This design was run with a modified .lib file in place of the original IHP SG13G2 PDK's. Gate delays, capacitances and power were changed (see the excerpt below), so these are not the results of the original IHP SG13G2. The PDK's .lef, .gds and wire RC files are unchanged.

===== src/rtl/counter_sched_pkg.sv =====
// Shared definitions for the two-requester counter scheduler.
package counter_sched_pkg;

  localparam int WIDTH_DEF = 4;

  typedef enum logic [1:0] {
    IDLE = 2'd0,
    LOAD = 2'd1,
    RUN  = 2'd2,
    DONE = 2'd3
  } state_t;

endpackage


===== src/rtl/counter_sched_core.sv =====
// Loadable, enabled up-counter owned by the scheduler FSM; wraps modulo 2^WIDTH.
module counter_core #(
  parameter int WIDTH = 4
) (
  input  logic             clk,
  input  logic             reset,
  input  logic             load,
  input  logic             en,
  input  logic [WIDTH-1:0] d,
  output logic [WIDTH-1:0] q
);

  always_ff @(posedge clk) begin
    if (!reset) begin
      q <= '0;
    end else if (load) begin
      q <= d;
    end else if (en) begin
      q <= q + WIDTH'(1);
    end
  end

endmodule


===== src/rtl/counter_sched.sv =====
// Round-robin arbiter plus sequencing FSM that lends one shared counter to
// one of two requesters at a time and pulses done when its run hits the limit.
//
// state | meaning
// IDLE  | no owner; arbitrate pending requests
// LOAD  | owner granted; counter loads the latched start value
// RUN   | counting toward the latched limit while e is high
// DONE  | limit reached; one-cycle done pulse to the owner
module counter_sched
  import counter_sched_pkg::*;
#(
  parameter int WIDTH = WIDTH_DEF
) (
  input  logic             clk,
  input  logic             reset,
  input  logic             e,
  input  logic             req0,
  input  logic             req1,
  input  logic [WIDTH-1:0] load0,
  input  logic [WIDTH-1:0] load1,
  input  logic [WIDTH-1:0] limit0,
  input  logic [WIDTH-1:0] limit1,
  output logic             gnt0,
  output logic             gnt1,
  output logic             done0,
  output logic             done1,
  output logic             busy,
  output logic [WIDTH-1:0] q
);

  state_t           state;
  logic             sel;
  logic             last;
  logic [WIDTH-1:0] lat_load;
  logic [WIDTH-1:0] lat_limit;

  logic             owner_req;
  logic             winner;
  logic [WIDTH-1:0] q_next;
  logic             core_load;
  logic             core_en;

  assign owner_req = sel ? req1 : req0;
  // On contention the requester not served last wins.
  assign winner    = (req0 && req1) ? ~last : req1;
  assign q_next    = q + WIDTH'(1);

  // The counter only moves while the owner still holds its request, so an
  // abort in LOAD or RUN leaves q untouched.
  assign core_load = (state == LOAD) && owner_req;
  assign core_en   = (state == RUN) && e && owner_req;

  always_ff @(posedge clk) begin
    if (!reset) begin
      state     <= IDLE;
      sel       <= 1'b0;
      last      <= 1'b1;
      lat_load  <= '0;
      lat_limit <= '0;
    end else begin
      case (state)
        IDLE: begin
          if (req0 || req1) begin
            sel       <= winner;
            lat_load  <= winner ? load1 : load0;
            lat_limit <= winner ? limit1 : limit0;
            state     <= LOAD;
          end
        end
        LOAD: begin
          if (!owner_req) begin
            last  <= sel;
            state <= IDLE;
          end else begin
            state <= (lat_load == lat_limit) ? DONE : RUN;
          end
        end
        RUN: begin
          if (!owner_req) begin
            last  <= sel;
            state <= IDLE;
          end else if (e && (q_next == lat_limit)) begin
            state <= DONE;
          end
        end
        DONE: begin
          last  <= sel;
          state <= IDLE;
        end
        default: state <= IDLE;
      endcase
    end
  end

  counter_core #(.WIDTH(WIDTH)) u_core (
    .clk   (clk),
    .reset (reset),
    .load  (core_load),
    .en    (core_en),
    .d     (lat_load),
    .q     (q)
  );

  assign busy  = (state != IDLE);
  assign gnt0  = busy && !sel;
  assign gnt1  = busy && sel;
  assign done0 = (state == DONE) && !sel;
  assign done1 = (state == DONE) && sel;

endmodule


===== config.mk =====
export PLATFORM = ihp-sg13g2
export DESIGN_NAME = counter_sched
export DESIGN_NICKNAME = d
export VERILOG_FILES = /design/src/rtl/counter_sched_pkg.sv /design/src/rtl/counter_sched_core.sv /design/src/rtl/counter_sched.sv
export SDC_FILE = /design/constraint.sdc
export NUM_CORES = 1
export LEC_CHECK = 0
export BUFFER_PORTS_ARGS = -buffer_cell sg13g2_buf_2
export CORE_AREA = 24 24 98 101
export CTS_CLUSTER_SIZE = 8
export DETAILED_ROUTE_END_ITERATION = 8
export DIE_AREA = 0 0 122 125
export LIB_FILES = /design/modified/sg13g2_stdcell_typ_1p20V_25C.lib
export PLACE_DENSITY = 0.54
export SLEW_MARGIN = 20
export SYNTH_ARGS = -nofsm -noshare
export SYNTH_HDL_FRONTEND = slang
export SYNTH_SLANG_ARGS = --single-unit

===== constraint.sdc =====
create_clock -name clk -period 0.89 [get_ports clk]
set_input_delay 0.1335 -clock clk [delete_from_list [all_inputs] [get_ports clk]]
set_output_delay 0.1335 -clock clk [all_outputs]
set_load 0.01 [all_outputs]

===== ihp-sg13g2_excerpts/config.mk =====
# Some lines of ihp-sg13g2/config.mk
# The design's config.mk overrides what is set with ?=.
export DONT_USE_CELLS += \
sg13g2_lgcp_1 \
sg13g2_sighold \
sg13g2_slgcp_1 \
sg13g2_dfrbp_2
export CORE_MARGIN ?= 17.5
export PLACE_DENSITY ?= 0.65
export MIN_ROUTING_LAYER    ?= Metal2
export MAX_ROUTING_LAYER    ?= Metal5

===== ihp-sg13g2_excerpts/tech.lef =====
# Some lines of ihp-sg13g2/lef/sg13g2_tech.lef
LAYER Metal2
  TYPE ROUTING ;
  DIRECTION VERTICAL ;
  PITCH 0.48 ;
  WIDTH 0.20 ;
END Metal2
LAYER Metal3
  TYPE ROUTING ;
  DIRECTION HORIZONTAL ;
  PITCH 0.42 ;
  WIDTH 0.20 ;
END Metal3
LAYER Metal4
  TYPE ROUTING ;
  DIRECTION VERTICAL ;
  PITCH 0.48 ;
  WIDTH 0.20 ;
END Metal4
LAYER Metal5
  TYPE ROUTING ;
  DIRECTION HORIZONTAL ;
  PITCH 0.42 ;
  WIDTH 0.20 ;
END Metal5
# Some lines of ihp-sg13g2/lef/sg13g2_stdcell.lef
SITE CoreSite
  CLASS CORE ;
  SIZE 0.48 BY 3.78 ;
END CoreSite

===== ihp-sg13g2_excerpts/setRC.tcl =====
# Some lines of ihp-sg13g2/setRC.tcl
# Resistance in kohm and capacitance in pF, per um of wire. Final timing uses extracted values instead.
set_layer_rc -layer Metal2 -resistance 2.53519E-03 -capacitance 1.69121E-04
set_layer_rc -layer Metal3 -resistance 1.54329E-03 -capacitance 1.82832E-04
set_layer_rc -layer Metal4 -resistance 6.31424E-04 -capacitance 1.66454E-04
set_layer_rc -layer Metal5 -resistance 6.84051E-04 -capacitance 8.57431E-05
set_wire_rc -signal -resistance 2.07259E-03 -capacitance 1.73072E-04
set_wire_rc -clock -resistance 2.48603E-03 -capacitance 1.44812E-04

===== ihp-sg13g2_excerpts/modified/cells.lib =====
/* modified .lib: these are not the original PDK's values */
/* An excerpt, not the whole library; the values are the modified ones that the flow read. Cells:
   for some kinds of gate, the type with the most total area after synthesis (run 1). It also covers
   part of the worst setup path after layout (run 1). Some of that path's arcs have their delay
   table, with only the index points near the path's slews and loads. Of an arc's conditions, only
   those that set its delay on the path are kept. The other tables are samples, cut to their first
   index points. Other cells, attributes and tables are omitted. */
/* /design/modified/sg13g2_stdcell_typ_1p20V_25C.lib (modified) */
library (sg13g2_stdcell_typ_1p20V_25C) {
  delay_model : table_lookup;
  capacitive_load_unit (1,pf);
  leakage_power_unit : "1pW";
  time_unit : "1ns";
  voltage_unit : "1V";
  nom_voltage : 1.2;
  power_lut_template (POWER_7x7ds1) {
    variable_1 : input_transition_time;
    variable_2 : total_output_net_capacitance;
  }
  lu_table_template (TIMING_DELAY_7x7ds1) {
    variable_1 : input_net_transition;
    variable_2 : total_output_net_capacitance;
  }
  power_lut_template (passive_POWER_7x1ds1) {
    variable_1 : input_transition_time;
  }
  cell (sg13g2_a21oi_1) {
    area : 9.072;
    cell_leakage_power : 91.5816;
    pin (Y) {
      direction : "output";
      function : "!((A1*A2)+B1)";
      timing () {
        related_pin : "A1";
        timing_sense : negative_unate;
        timing_type : combinational;
        cell_rise (TIMING_DELAY_7x7ds1) {
          index_1 ("0.0186, 0.0966, 0.174");
          index_2 ("0.001, 0.0234");
          values ( \
            "0.0389355, 0.148323", \
            "0.0602977, 0.175264", \
            "0.0719914, 0.197915" \
          );
        }
      }
      internal_power () {
        related_pin : "B1";
        rise_power (POWER_7x7ds1) {
          index_1 ("0.0186, 0.0966");
          index_2 ("0.001, 0.0234, 0.039");
          values ( \
            "0.00297645, 0.00357032, 0.00351554", \
            "0.00289756, 0.00324001, 0.00330376" \
          );
        }
      }
    }
    pin (A1) {
      direction : "input";
      capacitance : 0.0039181;
    }
    pin (A2) {
      direction : "input";
      capacitance : 0.00396434;
    }
    pin (B1) {
      direction : "input";
      capacitance : 0.00374178;
    }
  }
  cell (sg13g2_and3_1) {
    area : 12.7008;
    cell_leakage_power : 57.1982;
    pin (X) {
      direction : "output";
      function : "(A*B*C)";
      timing () {
        related_pin : "A";
        timing_sense : positive_unate;
        timing_type : combinational;
        cell_rise (TIMING_DELAY_7x7ds1) {
          index_1 ("0.0186, 0.0966");
          index_2 ("0.001, 0.0234");
          values ( \
            "0.0665263, 0.122476", \
            "0.090058, 0.146385" \
          );
        }
      }
    }
    pin (A) {
      direction : "input";
      capacitance : 0.00334715;
    }
    pin (B) {
      direction : "input";
      capacitance : 0.00331902;
    }
    pin (C) {
      direction : "input";
      capacitance : 0.00332967;
    }
  }
  cell (sg13g2_buf_2) {
    area : 9.072;
    cell_leakage_power : 143.421;
    pin (X) {
      direction : "output";
      function : "A";
      timing () {
        related_pin : "A";
        timing_sense : positive_unate;
        timing_type : combinational;
        cell_rise (TIMING_DELAY_7x7ds1) {
          index_1 ("0.0186, 0.0966");
          index_2 ("0.001, 0.0468");
          values ( \
            "0.0448546, 0.100962", \
            "0.0748067, 0.131778" \
          );
        }
      }
    }
    pin (A) {
      direction : "input";
      capacitance : 0.00272403;
    }
  }
  cell (sg13g2_dfrbpq_1) {
    area : 48.9888;
    cell_leakage_power : 270.573;
    pin (Q) {
      direction : "output";
      function : "IQ";
    }
    pin (CLK) {
      direction : "input";
      capacitance : 0.00351749;
      internal_power () {
        rise_power (passive_POWER_7x1ds1) {
          index_1 ("0.0186, 0.0966");
          values ( \
            "0.0160179, 0.0154577" \
          );
        }
      }
    }
    pin (D) {
      direction : "input";
      capacitance : 0.00180292;
    }
    pin (RESET_B) {
      direction : "input";
      capacitance : 0.00646006;
    }
    ff (IQ,IQN) {
      clear : "RESET_B'";
      clocked_on : "CLK";
      next_state : "D";
    }
  }
  cell (sg13g2_dfrbpq_2) {
    area : 50.8032;
    pin (Q) {
      direction : "output";
      function : "IQ";
      timing () {
        related_pin : "CLK";
        timing_sense : non_unate;
        timing_type : rising_edge;
        cell_rise (TIMING_DELAY_7x7ds1) {
          index_1 ("0.0186, 0.0966");
          index_2 ("0.001, 0.0468");
          values ( \
            "0.133983, 0.191396", \
            "0.164022, 0.221428" \
          );
        }
      }
    }
    pin (CLK) {
      direction : "input";
      capacitance : 0.00352941;
    }
    pin (D) {
      direction : "input";
      capacitance : 0.00180757;
    }
    pin (RESET_B) {
      direction : "input";
      capacitance : 0.00651601;
    }
    ff (IQ,IQN) {
      clear : "RESET_B'";
      clocked_on : "CLK";
      next_state : "D";
    }
  }
  cell (sg13g2_inv_1) {
    area : 5.4432;
    cell_leakage_power : 33.3917;
    pin (Y) {
      direction : "output";
      function : "!(A)";
      timing () {
        related_pin : "A";
        timing_sense : negative_unate;
        timing_type : combinational;
        cell_rise (TIMING_DELAY_7x7ds1) {
          index_1 ("0.0186, 0.0966, 0.174");
          index_2 ("0.001, 0.0234");
          values ( \
            "0.0211816, 0.0874438", \
            "0.0410284, 0.1312", \
            "0.0509431, 0.165861" \
          );
        }
      }
    }
    pin (A) {
      direction : "input";
      capacitance : 0.00361299;
    }
  }
  cell (sg13g2_mux2_1) {
    area : 18.144;
    cell_leakage_power : 125.633;
    pin (X) {
      direction : "output";
      function : "(!S*A0)+(S*A1)";
      timing () {
        related_pin : "S";
        timing_sense : negative_unate;
        timing_type : combinational;
        when : "(A0 * !A1)";
        cell_fall (TIMING_DELAY_7x7ds1) {
          index_1 ("0.0186, 0.0966");
          index_2 ("0.001, 0.0234, 0.039");
          values ( \
            "0.124746, 0.184216, 0.21673", \
            "0.154793, 0.214197, 0.246821" \
          );
        }
      }
      internal_power () {
        related_pin : "S";
        rise_power (POWER_7x7ds1) {
          index_1 ("0.0186, 0.0966, 0.174");
          index_2 ("0.001, 0.0234");
          values ( \
            "0.0141598, 0.0147535", \
            "0.0140173, 0.0145809", \
            "0.0139686, 0.0144218" \
          );
        }
      }
    }
    pin (A0) {
      direction : "input";
      capacitance : 0.00358691;
    }
    pin (A1) {
      direction : "input";
      capacitance : 0.00372115;
    }
    pin (S) {
      direction : "input";
      capacitance : 0.0065149;
    }
  }
  cell (sg13g2_nand2_1) {
    area : 7.2576;
    cell_leakage_power : 44.6851;
    pin (Y) {
      direction : "output";
      function : "!(A*B)";
      timing () {
        related_pin : "B";
        timing_sense : negative_unate;
        timing_type : combinational;
        cell_fall (TIMING_DELAY_7x7ds1) {
          index_1 ("0.0186, 0.0966, 0.174");
          index_2 ("0.001, 0.0234, 0.039");
          values ( \
            "0.0382164, 0.139711, 0.209126", \
            "0.0650669, 0.179915, 0.250186", \
            "0.0806286, 0.214031, 0.287762" \
          );
        }
      }
    }
    pin (A) {
      direction : "input";
      capacitance : 0.0034054;
    }
    pin (B) {
      direction : "input";
      capacitance : 0.00351418;
    }
  }
  cell (sg13g2_nand2b_1) {
    area : 9.072;
    pin (Y) {
      direction : "output";
      function : "!(!A_N*B)";
      timing () {
        related_pin : "A_N";
        timing_sense : positive_unate;
        timing_type : combinational;
        cell_fall (TIMING_DELAY_7x7ds1) {
          index_1 ("0.0186, 0.0966");
          index_2 ("0.001, 0.0234");
          values ( \
            "0.0682888, 0.172968", \
            "0.103395, 0.208721" \
          );
        }
      }
    }
    pin (A_N) {
      direction : "input";
      capacitance : 0.00264577;
    }
    pin (B) {
      direction : "input";
      capacitance : 0.00356994;
    }
  }
  cell (sg13g2_nand3_1) {
    area : 9.072;
    pin (Y) {
      direction : "output";
      function : "!(A*B*C)";
      timing () {
        related_pin : "B";
        timing_sense : negative_unate;
        timing_type : combinational;
        cell_rise (TIMING_DELAY_7x7ds1) {
          index_1 ("0.0186, 0.0966");
          index_2 ("0.001, 0.0234");
          values ( \
            "0.0321955, 0.101474", \
            "0.0621812, 0.148701" \
          );
        }
      }
    }
    pin (A) {
      direction : "input";
      capacitance : 0.00339813;
    }
    pin (B) {
      direction : "input";
      capacitance : 0.0035512;
    }
    pin (C) {
      direction : "input";
      capacitance : 0.00351542;
    }
  }
  cell (sg13g2_nor2_1) {
    area : 7.2576;
    cell_leakage_power : 39.8033;
    pin (Y) {
      direction : "output";
      function : "!(A+B)";
    }
    pin (A) {
      direction : "input";
      capacitance : 0.00288865;
    }
    pin (B) {
      direction : "input";
      capacitance : 0.00277311;
    }
  }
  cell (sg13g2_nor2b_2) {
    area : 12.7008;
    pin (Y) {
      direction : "output";
      function : "!(A+!B_N)";
      timing () {
        related_pin : "B_N";
        timing_sense : positive_unate;
        timing_type : combinational;
        cell_rise (TIMING_DELAY_7x7ds1) {
          index_1 ("0.0186, 0.0966, 0.174");
          index_2 ("0.001, 0.0468");
          values ( \
            "0.075415, 0.205423", \
            "0.111921, 0.242042", \
            "0.136157, 0.267039" \
          );
        }
      }
    }
    pin (A) {
      direction : "input";
      capacitance : 0.00538807;
    }
    pin (B_N) {
      direction : "input";
      capacitance : 0.00254645;
    }
  }
  cell (sg13g2_o21ai_1) {
    area : 9.072;
    cell_leakage_power : 58.2544;
    pin (Y) {
      direction : "output";
      function : "!((A1+A2)*B1)";
      timing () {
        related_pin : "A1";
        timing_sense : negative_unate;
        timing_type : combinational;
        cell_rise (TIMING_DELAY_7x7ds1) {
          index_1 ("0.0186, 0.0966, 0.174");
          index_2 ("0.001, 0.0234, 0.039");
          values ( \
            "0.043447, 0.145358, 0.21514", \
            "0.0619764, 0.166421, 0.236387", \
            "0.0740246, 0.184447, 0.254669" \
          );
        }
      }
    }
    pin (A1) {
      direction : "input";
      capacitance : 0.00424815;
    }
    pin (A2) {
      direction : "input";
      capacitance : 0.00420916;
    }
    pin (B1) {
      direction : "input";
      capacitance : 0.00404413;
    }
  }
  cell (sg13g2_tiehi) {
    area : 7.2576;
    cell_leakage_power : 36.5816;
    pin (L_HI) {
      direction : "output";
      function : "1";
    }
  }
  cell (sg13g2_xor2_1) {
    area : 14.5152;
    cell_leakage_power : 123.827;
    pin (X) {
      direction : "output";
      function : "(A^B)";
      timing () {
        related_pin : "A";
        timing_sense : non_unate;
        timing_type : combinational;
        cell_rise (TIMING_DELAY_7x7ds1) {
          index_1 ("0.0186, 0.0966, 0.174");
          index_2 ("0.001, 0.0234");
          values ( \
            "0.0640116, 0.207827", \
            "0.0952002, 0.243906", \
            "0.114287, 0.274277" \
          );
        }
      }
    }
    pin (A) {
      direction : "input";
      capacitance : 0.00798593;
    }
    pin (B) {
      direction : "input";
      capacitance : 0.0071385;
    }
  }
}

The following results are with the modified .lib, not the original.
## The excerpt's cells in the synthesized netlist (run 1)

Instances and area:

| cell type | count | total area (sq um) |
|---|---|---|
| dfrbpq_1 | 16 | 783.8 |
| mux2_1 | 10 | 181.4 |
| a21oi_1 | 17 | 154.2 |
| nand2_1 | 19 | 137.9 |
| xor2_1 | 5 | 72.6 |
| o21ai_1 | 5 | 45.4 |
| nand3_1 | 4 | 36.3 |
| nor2_1 | 5 | 36.3 |
| nand2b_1 | 3 | 27.2 |
| and3_1 | 2 | 25.4 |
| inv_1 | 4 | 21.8 |
| nor2b_2 | 1 | 12.7 |
| buf_2 | 1 | 9.1 |
| tiehi | 1 | 7.3 |
| other types (14) | 23 | 268.5 |
| all cells | 116 | 1819.8 |

## Worst setup path after layout (run 1), arc by arc

Loads are pin plus wire capacitance. Wire resistance can move a delay away from a plain table lookup.

- Path type: reg2reg
- Clock arrival at the launching flip-flop: 0.1461 ns

Arcs:

| cell type | arc | edges | input wire delay (ns) | input slew (ns) | load (pF) | arc delay (ns) | output arrival (ns) |
|---|---|---|---|---|---|---|---|
| dfrbpq_2 | CLK->Q | rise->rise | 0.0000 | 0.0291 | 0.0163 | 0.1571 | 0.3032 |
| nor2b_2 | B_N->Y | rise->rise | 0.0002 | 0.0367 | 0.0132 | 0.1184 | 0.4217 |
| buf_2 | A->X | rise->rise | 0.0001 | 0.0742 | 0.0212 | 0.0912 | 0.5130 |
| nand2_1 | B->Y | rise->fall | 0.0001 | 0.0435 | 0.0073 | 0.0766 | 0.5898 |
| nand3_1 | B->Y | fall->rise | 0.0000 | 0.0626 | 0.0084 | 0.0751 | 0.6649 |
| mux2_1 | S->X | rise->fall | 0.0001 | 0.0664 | 0.0029 | 0.1483 | 0.8133 |
| nand2b_1 | A_N->Y | fall->fall | 0.0000 | 0.0320 | 0.0048 | 0.0923 | 0.9056 |

- Arrival time: 0.9057 ns
- Data required time: 0.9395 ns
- Setup slack: 0.0338 ns

The following results are with the modified .lib, not the original.
==> impl_metrics.tcl, run 1 <==
set metrics [dict create \
    wl_metal4_microns 38 \
    drive_gt1_share_pct 26.9 \
    muxShareOfSynthArea_pct 11.1 \
    slew_headroom_pct 94.3 \
    yosysMostFrequentCell "nand2_1" \
    synth_top_area_share_pct 43.1 \
    critPathMaxFanout 4 \
    die_area_sq_mm 0.0153 \
    synth.cell_area_sq_mm 0.00182 \
    fin_skew_ns 0.00197 \
    antenna_cells 0 \
    rrSetupSlack_ns 0.03 \
    tightest_slew_ns 0.142 \
    grt.overflow.total 0 \
    max_cap_viol_count 0 \
    power.density_mw_per_mm2 1060 \
    r2r-end "last$_SDFFE_PN1P_" \
    hp-start "reset" \
    syn_inst 116 \
    clkSinkCount 16 \
    outcome "complete, no violations" \
    htreeDepth 2 \
    synth_compound_area_share_pct 13.1 \
    synth_common_cells "nand2_1 (19), a21oi_1 (17), dfrbpq_1 (16), mux2_1 (10)" \
    well_tap_count 0 \
    finalSetupViolCount 0 \
    final_hold_viol_count 0 \
    synth_xor_xnor_area_share_pct 7.18 \
    min_path_type "primary input to register" \
    place_hpwl_microns 3150 \
    routed_wirelength_microns 3910 \
    start_util_pct 34.3 \
    wl_metal3_microns 1590 \
    clock_path_buffers 2 \
    syn_avg_cell_area_sq_um 15.7 \
    drt_iter0_drc 79 \
    drt-pass1-iter-count 4 \
    antenna_found_initial 0 \
    crit_type "register to register" \
    grt_pass1_wl_microns 6040 \
    synth_area_leaders "dfrbpq_1 (43%), mux2_1 (10%), a21oi_1 (8.5%)" \
    reg2reg_from "state[1]$_SDFFE_PN0P_" \
    drt-metal2-wl_microns 2280 \
    crit_path_end_kind "register" \
    fp.dieW_microns 122 \
    fmax_ghz 1.17 \
    drv_fanout 0 \
    post-route-min-period_ns 0.856 \
    portBuffers 29 \
    num_vias 933 \
    grt_pass1_vias 1003 \
    drc 0 \
    drv_slew 0 \
    clock_latency_ns 0.15 \
    fp.coreArea_sq_mm 0.00531 \
    final_nets 205 \
    hold_ws_ns 0.139 \
    ir_drop_uv 7600 \
    tritoncts "done" \
    drtAntennaViolNets 0 \
    dieHeight_microns 125 \
    fin_setup_tns_ns 0 \
    root_buffer "buf_4" \
    synth-seq-area-share_pct 43.1 \
    fp-row-count 19 \
    fin_crit_sh_pct 96.2 \
    io_pins 30 \
    ys_warn_count 1 \
    cp.required_ns 0.94 \
    grt_usage_pct 3.70 \
    synth_ff_type "dfrbpq_1" \
    cp.arrival_ns 0.91 \
    whs_path_depth 3 \
    clk_pin_slew_ns 0.03 \
    synth_seq_cells 16 \
    synth_area_leader_cell "dfrbpq_1" \
    numCtsBuffers 5 \
    synth_comb_area_leader "simple AND/OR/NAND/NOR gates" \
    r2r_cells 6 \
    syn_to_final_growth_pct 33.0 \
    yosys.area_share.simple_pct 22.1 \
    startpoint_type "register" \
    grt_start_max_net_pins 9 \
    place.gp.congestion 0.488 \
    wl_per_cell_microns 21.5 \
    rsz0062_at_grt "true" \
    synth_cell_type_count 28 \
    vias_per_cell 5.13 \
    power.leakage_nw 119 \
    holdPathEnd "u_core.q[2]$_SDFFE_PN0P_" \
]
==> cells in the final DEF (no fill, tap or decap), types with 2 or more instances in the layout <==
cell type | synthesis | routed
nor2b_1 | 2 | 2
a21oi_1 | 17 | 17
xor2_1 | 5 | 5
buf_4 | 0 | 6
inv_1 | 4 | 4
xnor2_1 | 4 | 4
and2_1 | 2 | 2
nand3_1 | 4 | 4
dfrbpq_2 | 0 | 2
o21ai_1 | 5 | 5
nor2_2 | 2 | 2
nor2_1 | 5 | 5
nand2_1 | 19 | 19
buf_2 | 1 | 33
nand3b_1 | 2 | 2
dfrbpq_1 | 16 | 14
buf_1 | 1 | 13
mux2_1 | 10 | 10
nand2b_1 | 3 | 3
tiehi | 1 | 16
nand4_1 | 3 | 3
and3_1 | 2 | 2
==> metal layers <==
metal   part of all wire [%]  GRT usage, %  vias to the layer above
Metal1                     -             -                      529
Metal2                    58          9.26                      392
Metal3                    41          5.73                       12
Metal4                  0.97         0.151                        0
Metal5                     0             0                        -
==> worst max-delay path, cell delays in order (launching register included) <==
cell      delay, ns
dfrbpq_2       0.16
nor2b_2        0.12
buf_2          0.09
nand2_1        0.08
nand3_1        0.08
mux2_1         0.15
nand2b_1       0.09
==> stage by stage <==
step	util (%)	setup WS, ns	cell area, sq um	std cells	power, mW
after floorplan	-	0.0157	1930	131	1.96
after global placement	43.6	0.0157	2320	174	2.13
final	45.6	0.0338	2420	182	2.56
after global routing	45.6	-0.0206	2420	182	2.67
after detailed placement	43.6	0.000174	2320	174	2.14
after CTS	45.0	0.00427	2390	179	2.57
==> repair_timing <==
item	in CTS	in global routing
setup buffers	0	3
hold buffers	0	0
setup endpoints to repair	0	13
gates resized for setup	0	5
==> state kept, by name (all words and copies together), names as in the netlist <==
name	cells
lat_limit	4
lat_load	4
u_core.q	4
state	2
last	1
sel	1
==> where the power goes <==
group | total, mW | switching, mW | internal (mW)
sequential | 1.62 | 0.0579 | 1.56
combinational | 0.516 | 0.224 | 0.292
clock | 0.428 | 0.184 | 0.243
total | 2.56 | 0.466 | 2.10
==> how the worst max path moves through the flow <==
stage                          endpoint  slack, ns  depth (start not counted)                   from
4_1_cts               last$_SDFFE_PN1P_      0.004                          6  state[1]$_SDFFE_PN0P_
3_5_place_dp   u_core.q[3]$_SDFFE_PN0P_     0.0002                          7                   req0
5_1_grt               last$_SDFFE_PN1P_      -0.02                          6  state[1]$_SDFFE_PN0P_
6_report              last$_SDFFE_PN1P_       0.03                          6  state[1]$_SDFFE_PN0P_
2_1_floorplan  u_core.q[2]$_SDFFE_PN0P_       0.02                          5       sel$_SDFFE_PN0P_
3_3_place_gp          last$_SDFFE_PN1P_       0.02                          6  state[1]$_SDFFE_PN0P_
==> kinds of logic after synthesis <==
group                  count (synthesis)
XOR/XNOR                               9
AO/OA/AOI/OAI                         25
AND/OR/NAND/NOR                       46
multiplexers                          11
buffers and inverters                  8
other                                  1
flip-flops                            16
==> cell type report <==
| type | count | area [sq um] |
|---|---|---|
| Clock buffer | 5 | 72.6 |
| Sequential cell | 16 | 787 |
| Fill cell | 343 | 2890 |
| Multi-Input combinational cell | 91 | 973 |
| Timing Repair Buffer | 48 | 432 |
| Inverter | 6 | 39.9 |
| Tie cell | 16 | 116 |
(Power assumes the default switching activity.)
==> run 2, diff against run 1 <==
--- a/config.mk
+++ b/config.mk
@@ -11,6 +11,7 @@
 export DETAILED_ROUTE_END_ITERATION = 8
 export DIE_AREA = 0 0 122 125
 export LIB_FILES = /design/modified/sg13g2_stdcell_typ_1p20V_25C.lib
+export MAX_ROUTING_LAYER = Metal4
 export PLACE_DENSITY = 0.54
 export SLEW_MARGIN = 20
 export SYNTH_ARGS = -nofsm -noshare
The following results are with the modified .lib, not the original.
==> run 2 against run 1 <==
- first-iteration DRC count down 6.3%
- cell area down 0.15%
- total power down 0.16%
- cell count down 0.55%
- critical path type unchanged
- clock power about the same
- via count down 1.5%
- sequential share of layout area about the same
- count of clock-buffer cells in the layout unchanged
- clock skew about the same
==> impl_metrics.tcl, run 2 (same netlist as run 1, synthesis figures left out) <==
set metrics [dict create \
    drv_slew 0 \
    clock_path_buffers 2 \
    antenna_found_initial 0 \
    wl_metal3_microns 1570 \
    fin_skew_ns 0.00204 \
    power.density_mw_per_mm2 1060 \
    htreeDepth 2 \
    power_mw 2.56 \
    whs_path_depth 3 \
    routed_wirelength_microns 3840 \
    portBuffers 29 \
    max_cap_viol_count 0 \
    tightest_slew_ns 0.146 \
    hp-start "reset" \
    holdPathEnd "u_core.q[2]$_SDFFE_PN0P_" \
    grt.overflow.total 0 \
    start_util_pct 34.3 \
    top_regs "lat_limit: 4 flops, lat_load: 4 flops, u_core.q: 4 flops" \
    rsz0062_at_grt "true" \
    wl_per_cell_microns 21.2 \
    final_common_cell "buf_2" \
    fp.coreArea_sq_mm 0.00531 \
    grt_start_max_net_pins 9 \
    numCtsBuffers 5 \
    syn_to_final_growth_pct 32.8 \
    startpoint_type "register" \
    critPathMaxFanout 4 \
    final_cell_mix "buf_2 (31), nand2_1 (19), a21oi_1 (17)" \
    setup_ws_ns 0.0363 \
    clock_latency_ns 0.15 \
    final_nets 204 \
    dpl.cell_count 174 \
    cp.arrival_ns 0.90 \
    fp-row-count 19 \
    vias_per_cell 5.08 \
    root_buffer "buf_4" \
    antenna_cells 0 \
    dieHeight_microns 125 \
    post-route-min-period_ns 0.854 \
    drt-pass1-iter-count 4 \
    clk_pin_slew_ns 0.03 \
    power.leakage_nw 120 \
    finish.utilization_pct 45.5 \
    drive_gt1_share_pct 26.5 \
    outcome "complete, no violations" \
    drt_iter0_drc 74 \
    clkSinkCount 16 \
    drtAntennaViolNets 0 \
    io_pins 30 \
    final_hold_viol_count 0 \
    place_hpwl_microns 3150 \
    num_vias 919 \
    place.gp.congestion 0.605 \
    fmax_ghz 1.17 \
    grt_pass1_wl_microns 6050 \
    fp.dieW_microns 122 \
    cp.required_ns 0.94 \
    reg2reg_from "sel$_SDFFE_PN0P_" \
    fin_crit_sh_pct 95.9 \
    rrSetupSlack_ns 0.04 \
    ir_drop_uv 7600 \
    cts_hold_buf 0 \
    drv_fanout 0 \
    r2r-end "u_core.q[1]$_SDFFE_PN0P_" \
    drt-metal2-wl_microns 2230 \
    slew_headroom_pct 94.2 \
    finalSetupViolCount 0 \
    well_tap_count 0 \
    drc 0 \
    min_path_type "primary input to register" \
    die_area_sq_mm 0.0153 \
    wl_metal4_microns 48 \
    r2r_cells 5 \
    tritoncts "done" \
    crit_path_end_kind "register" \
    instances_no_fill 181 \
    grt_usage_pct 5.10 \
    hold_ws_ns 0.140 \
    dp_slack_ns 0.000174 \
    crit_type "register to register" \
    grt_pass1_vias 1005 \
]
==> run 2: power breakdown <==
group / switching (mW) / internal (mW) / total (mW)
clock: 0.183 / 0.243 / 0.427
combinational: 0.222 / 0.292 / 0.514
sequential: 0.0573 / 1.56 / 1.62
==> run 2: critical path: stages, from the launching register on <==
cell      delay (ns)
dfrbpq_2        0.15
mux2_2          0.14
buf_1           0.09
nand4_1         0.16
xor2_1          0.15
a21oi_1         0.07
==> run 2: worst max-delay path by stage <==
stage | from | end | slack, ns | cells past startpoint
2_1_floorplan | sel$_SDFFE_PN0P_ | u_core.q[2]$_SDFFE_PN0P_ | 0.02 | 5
3_3_place_gp | state[1]$_SDFFE_PN0P_ | last$_SDFFE_PN1P_ | 0.02 | 6
3_5_place_dp | req0 | u_core.q[3]$_SDFFE_PN0P_ | 0.0002 | 7
4_1_cts | state[1]$_SDFFE_PN0P_ | last$_SDFFE_PN1P_ | 0.004 | 6
5_1_grt | sel$_SDFFE_PN0P_ | u_core.q[1]$_SDFFE_PN0P_ | -0.03 | 5
6_report | sel$_SDFFE_PN0P_ | u_core.q[1]$_SDFFE_PN0P_ | 0.04 | 5
==> run 2: final cells by class <==
class	instances	area (sq um)
sequential	16	787
clock buffer	5	72.6
timing repair buffer	47	428
fill	341	2890
tie	16	116
inverter	6	39.9
multi-input combinational	91	973
==> run 2: routing by layer <==
| layer | vias up | global-route usage, % | part of all wire (%) |
|---|---|---|---|
| Metal1 | 527 | - | - |
| Metal2 | 378 | 9.26 | 58 |
| Metal3 | 14 | 5.73 | 41 |
| Metal4 | 0 | 0.151 | 1.2 |
| Metal5 | - | - | 0 |
==> run 2: what timing repair did <==
action,in CTS,in global routing
setup buffers,0,2
setup endpoints to repair,0,13
hold endpoints to repair,0,0
resized for setup,0,5
==> run 2: through the flow <==
step	instance area [sq um]	setup TNS, ns
6_report	2420	0
5_1_grt	2420	-0.0498
2_1_floorplan	1930	0
3_5_place_dp	2320	0
3_3_place_gp	2320	0
4_1_cts	2390	0
==> run 3, diff against run 2 <==
==> constraint.sdc (replaced) <==
create_clock -name clk -period 0.89 [get_ports clk]
set_input_delay 0.089 -clock clk [delete_from_list [all_inputs] [get_ports clk]]
set_output_delay 0.089 -clock clk [all_outputs]
set_load 0.01 [all_outputs]
The following results are with the modified .lib, not the original.
==> run 3 against run 2 <==
- non-clock buffer count increased by 2
- die area unchanged
- routed wire length increased by 2.7%
- cell area decreased by 0.23%
- sequential power about the same
- worst hold slack got worse by 0.044 ns
- critical path type unchanged
- critical endpoint is now last$_SDFFE_PN1P_
==> impl_metrics.tcl, run 3 (same netlist as run 1, synthesis figures left out) <==
set metrics [dict create \
    drc 0 \
    power.leakage_nw 120 \
    htreeDepth 2 \
    cpMaxStageDelayCell "dfrbpq_2" \
    grt_pass1_wl_microns 6130 \
    pwr-share-clk_pct 17.0 \
    cp.required_ns 0.94 \
    top_regs "lat_limit: 4 flops, lat_load: 4 flops, u_core.q: 4 flops" \
    grt_usage_pct 5.19 \
    cpLargestDelayFamily "simple AND/OR/NAND/NOR gates" \
    drive_gt1_share_pct 26.2 \
    max_cap_viol_count 0 \
    well_tap_count 0 \
    final_hold_viol_count 0 \
    drt_iter0_drc 42 \
    clk_pin_slew_ns 0.03 \
    finalInstanceArea_sq_mm 0.00241 \
    vias_per_cell 5.30 \
    place_hpwl_microns 3180 \
    place.gp.congestion 0.597 \
    crit_chain "mux2_2, nand3b_1, nand3_1, mux2_1, nand2b_1" \
    power.density_mw_per_mm2 1060 \
    instances_no_fill 183 \
    grt_start_max_net_pins 9 \
    numCtsBuffers 5 \
    tightest_slew_ns 0.140 \
    power_frac_seq_pct 63.0 \
    antenna_found_initial 0 \
    cp.arrival_ns 0.91 \
    fp.coreArea_sq_mm 0.00531 \
    slew_headroom_pct 94.4 \
    wl_per_cell_microns 21.6 \
    dp_slack_ns 0.0383 \
    setup_ws_ns 0.0346 \
    drv_slew 0 \
    cp_slowest_stage_delay_ns 0.15 \
    syn_to_final_growth_pct 32.5 \
    tritoncts "done" \
    fin_skew_ns 0.00204 \
    power_mw 2.56 \
    min_path_type "primary input to register" \
    hold_ws_ns 0.0959 \
    root_buffer "buf_4" \
    place_area_sq_mm 0.00230 \
    die_area_sq_mm 0.0153 \
    clock_latency_ns 0.15 \
    io_pins 30 \
    grt.overflow.total 0 \
    startpoint_type "register" \
    outcome "complete, no violations" \
    dpl.cell_count 175 \
    finalSetupViolCount 0 \
    clkSinkCount 16 \
    start_util_pct 34.3 \
    num_vias 969 \
    drv_fanout 0 \
    antenna_cells 0 \
    final_cell_mix "buf_2 (34), nand2_1 (19), a21oi_1 (17)" \
    rsz0062_at_grt "true" \
    critPathMaxFanout 4 \
    intPower_mw 2.09 \
    combPwrFrac_pct 20.0 \
    final_nets 206 \
    drt-pass1-iter-count 4 \
    clock_path_buffers 2 \
    path_buf_inv 0 \
    post-route-min-period_ns 0.855 \
    ir_drop_uv 5730 \
    finish.utilization_pct 45.4 \
    routed_wirelength_microns 3950 \
    fin_crit_sh_pct 96.1 \
    drtAntennaViolNets 0 \
    portBuffers 29 \
    grt_pass1_vias 1013 \
    crit_path_end_kind "register" \
    fp-row-count 19 \
    crit_type "register to register" \
    switchingPower_uw 473 \
    final_common_cell "buf_2" \
    dieHeight_microns 125 \
    fmax_ghz 1.17 \
    p_sw_share_pct 18.5 \
    cts_hold_buf 0 \
    fp.dieW_microns 122 \
    fin_setup_tns_ns 0 \
]
run 3: timing repair:
| item | in CTS | in global routing |
|---|---|---|
| setup endpoints to repair | 0 | 12 |
| gates resized for setup | 0 | 5 |
| setup buffers | 0 | 3 |
run 3: layout make-up:
cell class	count	area, sq um
fillers	338	2900
multi-input cells	91	973
flip-flops and latches	16	786
repair buffers	49	425
tie cells	16	116
clock buffers	5	72.6
inverters	6	39.9
run 3: power groups by stage:
stage	Sequential (mW)	Clock [mW]	Combinational (mW)
after CTS	1.61	0.451	0.506
after floorplan	1.62	0	0.335
final	1.61	0.435	0.512
after global placement	1.62	0	0.499
after detailed placement	1.63	0	0.504
after global routing	1.62	0.480	0.562
run 3: final timing paths:
check | to | start | depth (start not counted) | slack (ns)
min | u_core.q[1]$_SDFFE_PN0P_ | reset | 3 | 0.1
max | last$_SDFFE_PN1P_ | sel$_SDFFE_PN0P_ | 5 | 0.03
max reg2reg | last$_SDFFE_PN1P_ | sel$_SDFFE_PN0P_ | 5 | 0.03
min reg2reg | lat_limit[2]$_SDFFE_PN0P_ | lat_limit[2]$_SDFFE_PN0P_ | 2 | 0.28
run 3: routing by layer:
layer   global-route usage (%)  share of wire (%)  routed length [microns]
Metal4                       0                2.7                      105
Metal5                       -                  0                        0
Metal2                    9.65                 55                     2180
Metal3                    5.78                 42                     1660
run 3: tightest hold or removal path, stage by stage:
cell and delay [ns]:
buf_2 0.07, o21ai_1 0.04, a21oi_1 0.02
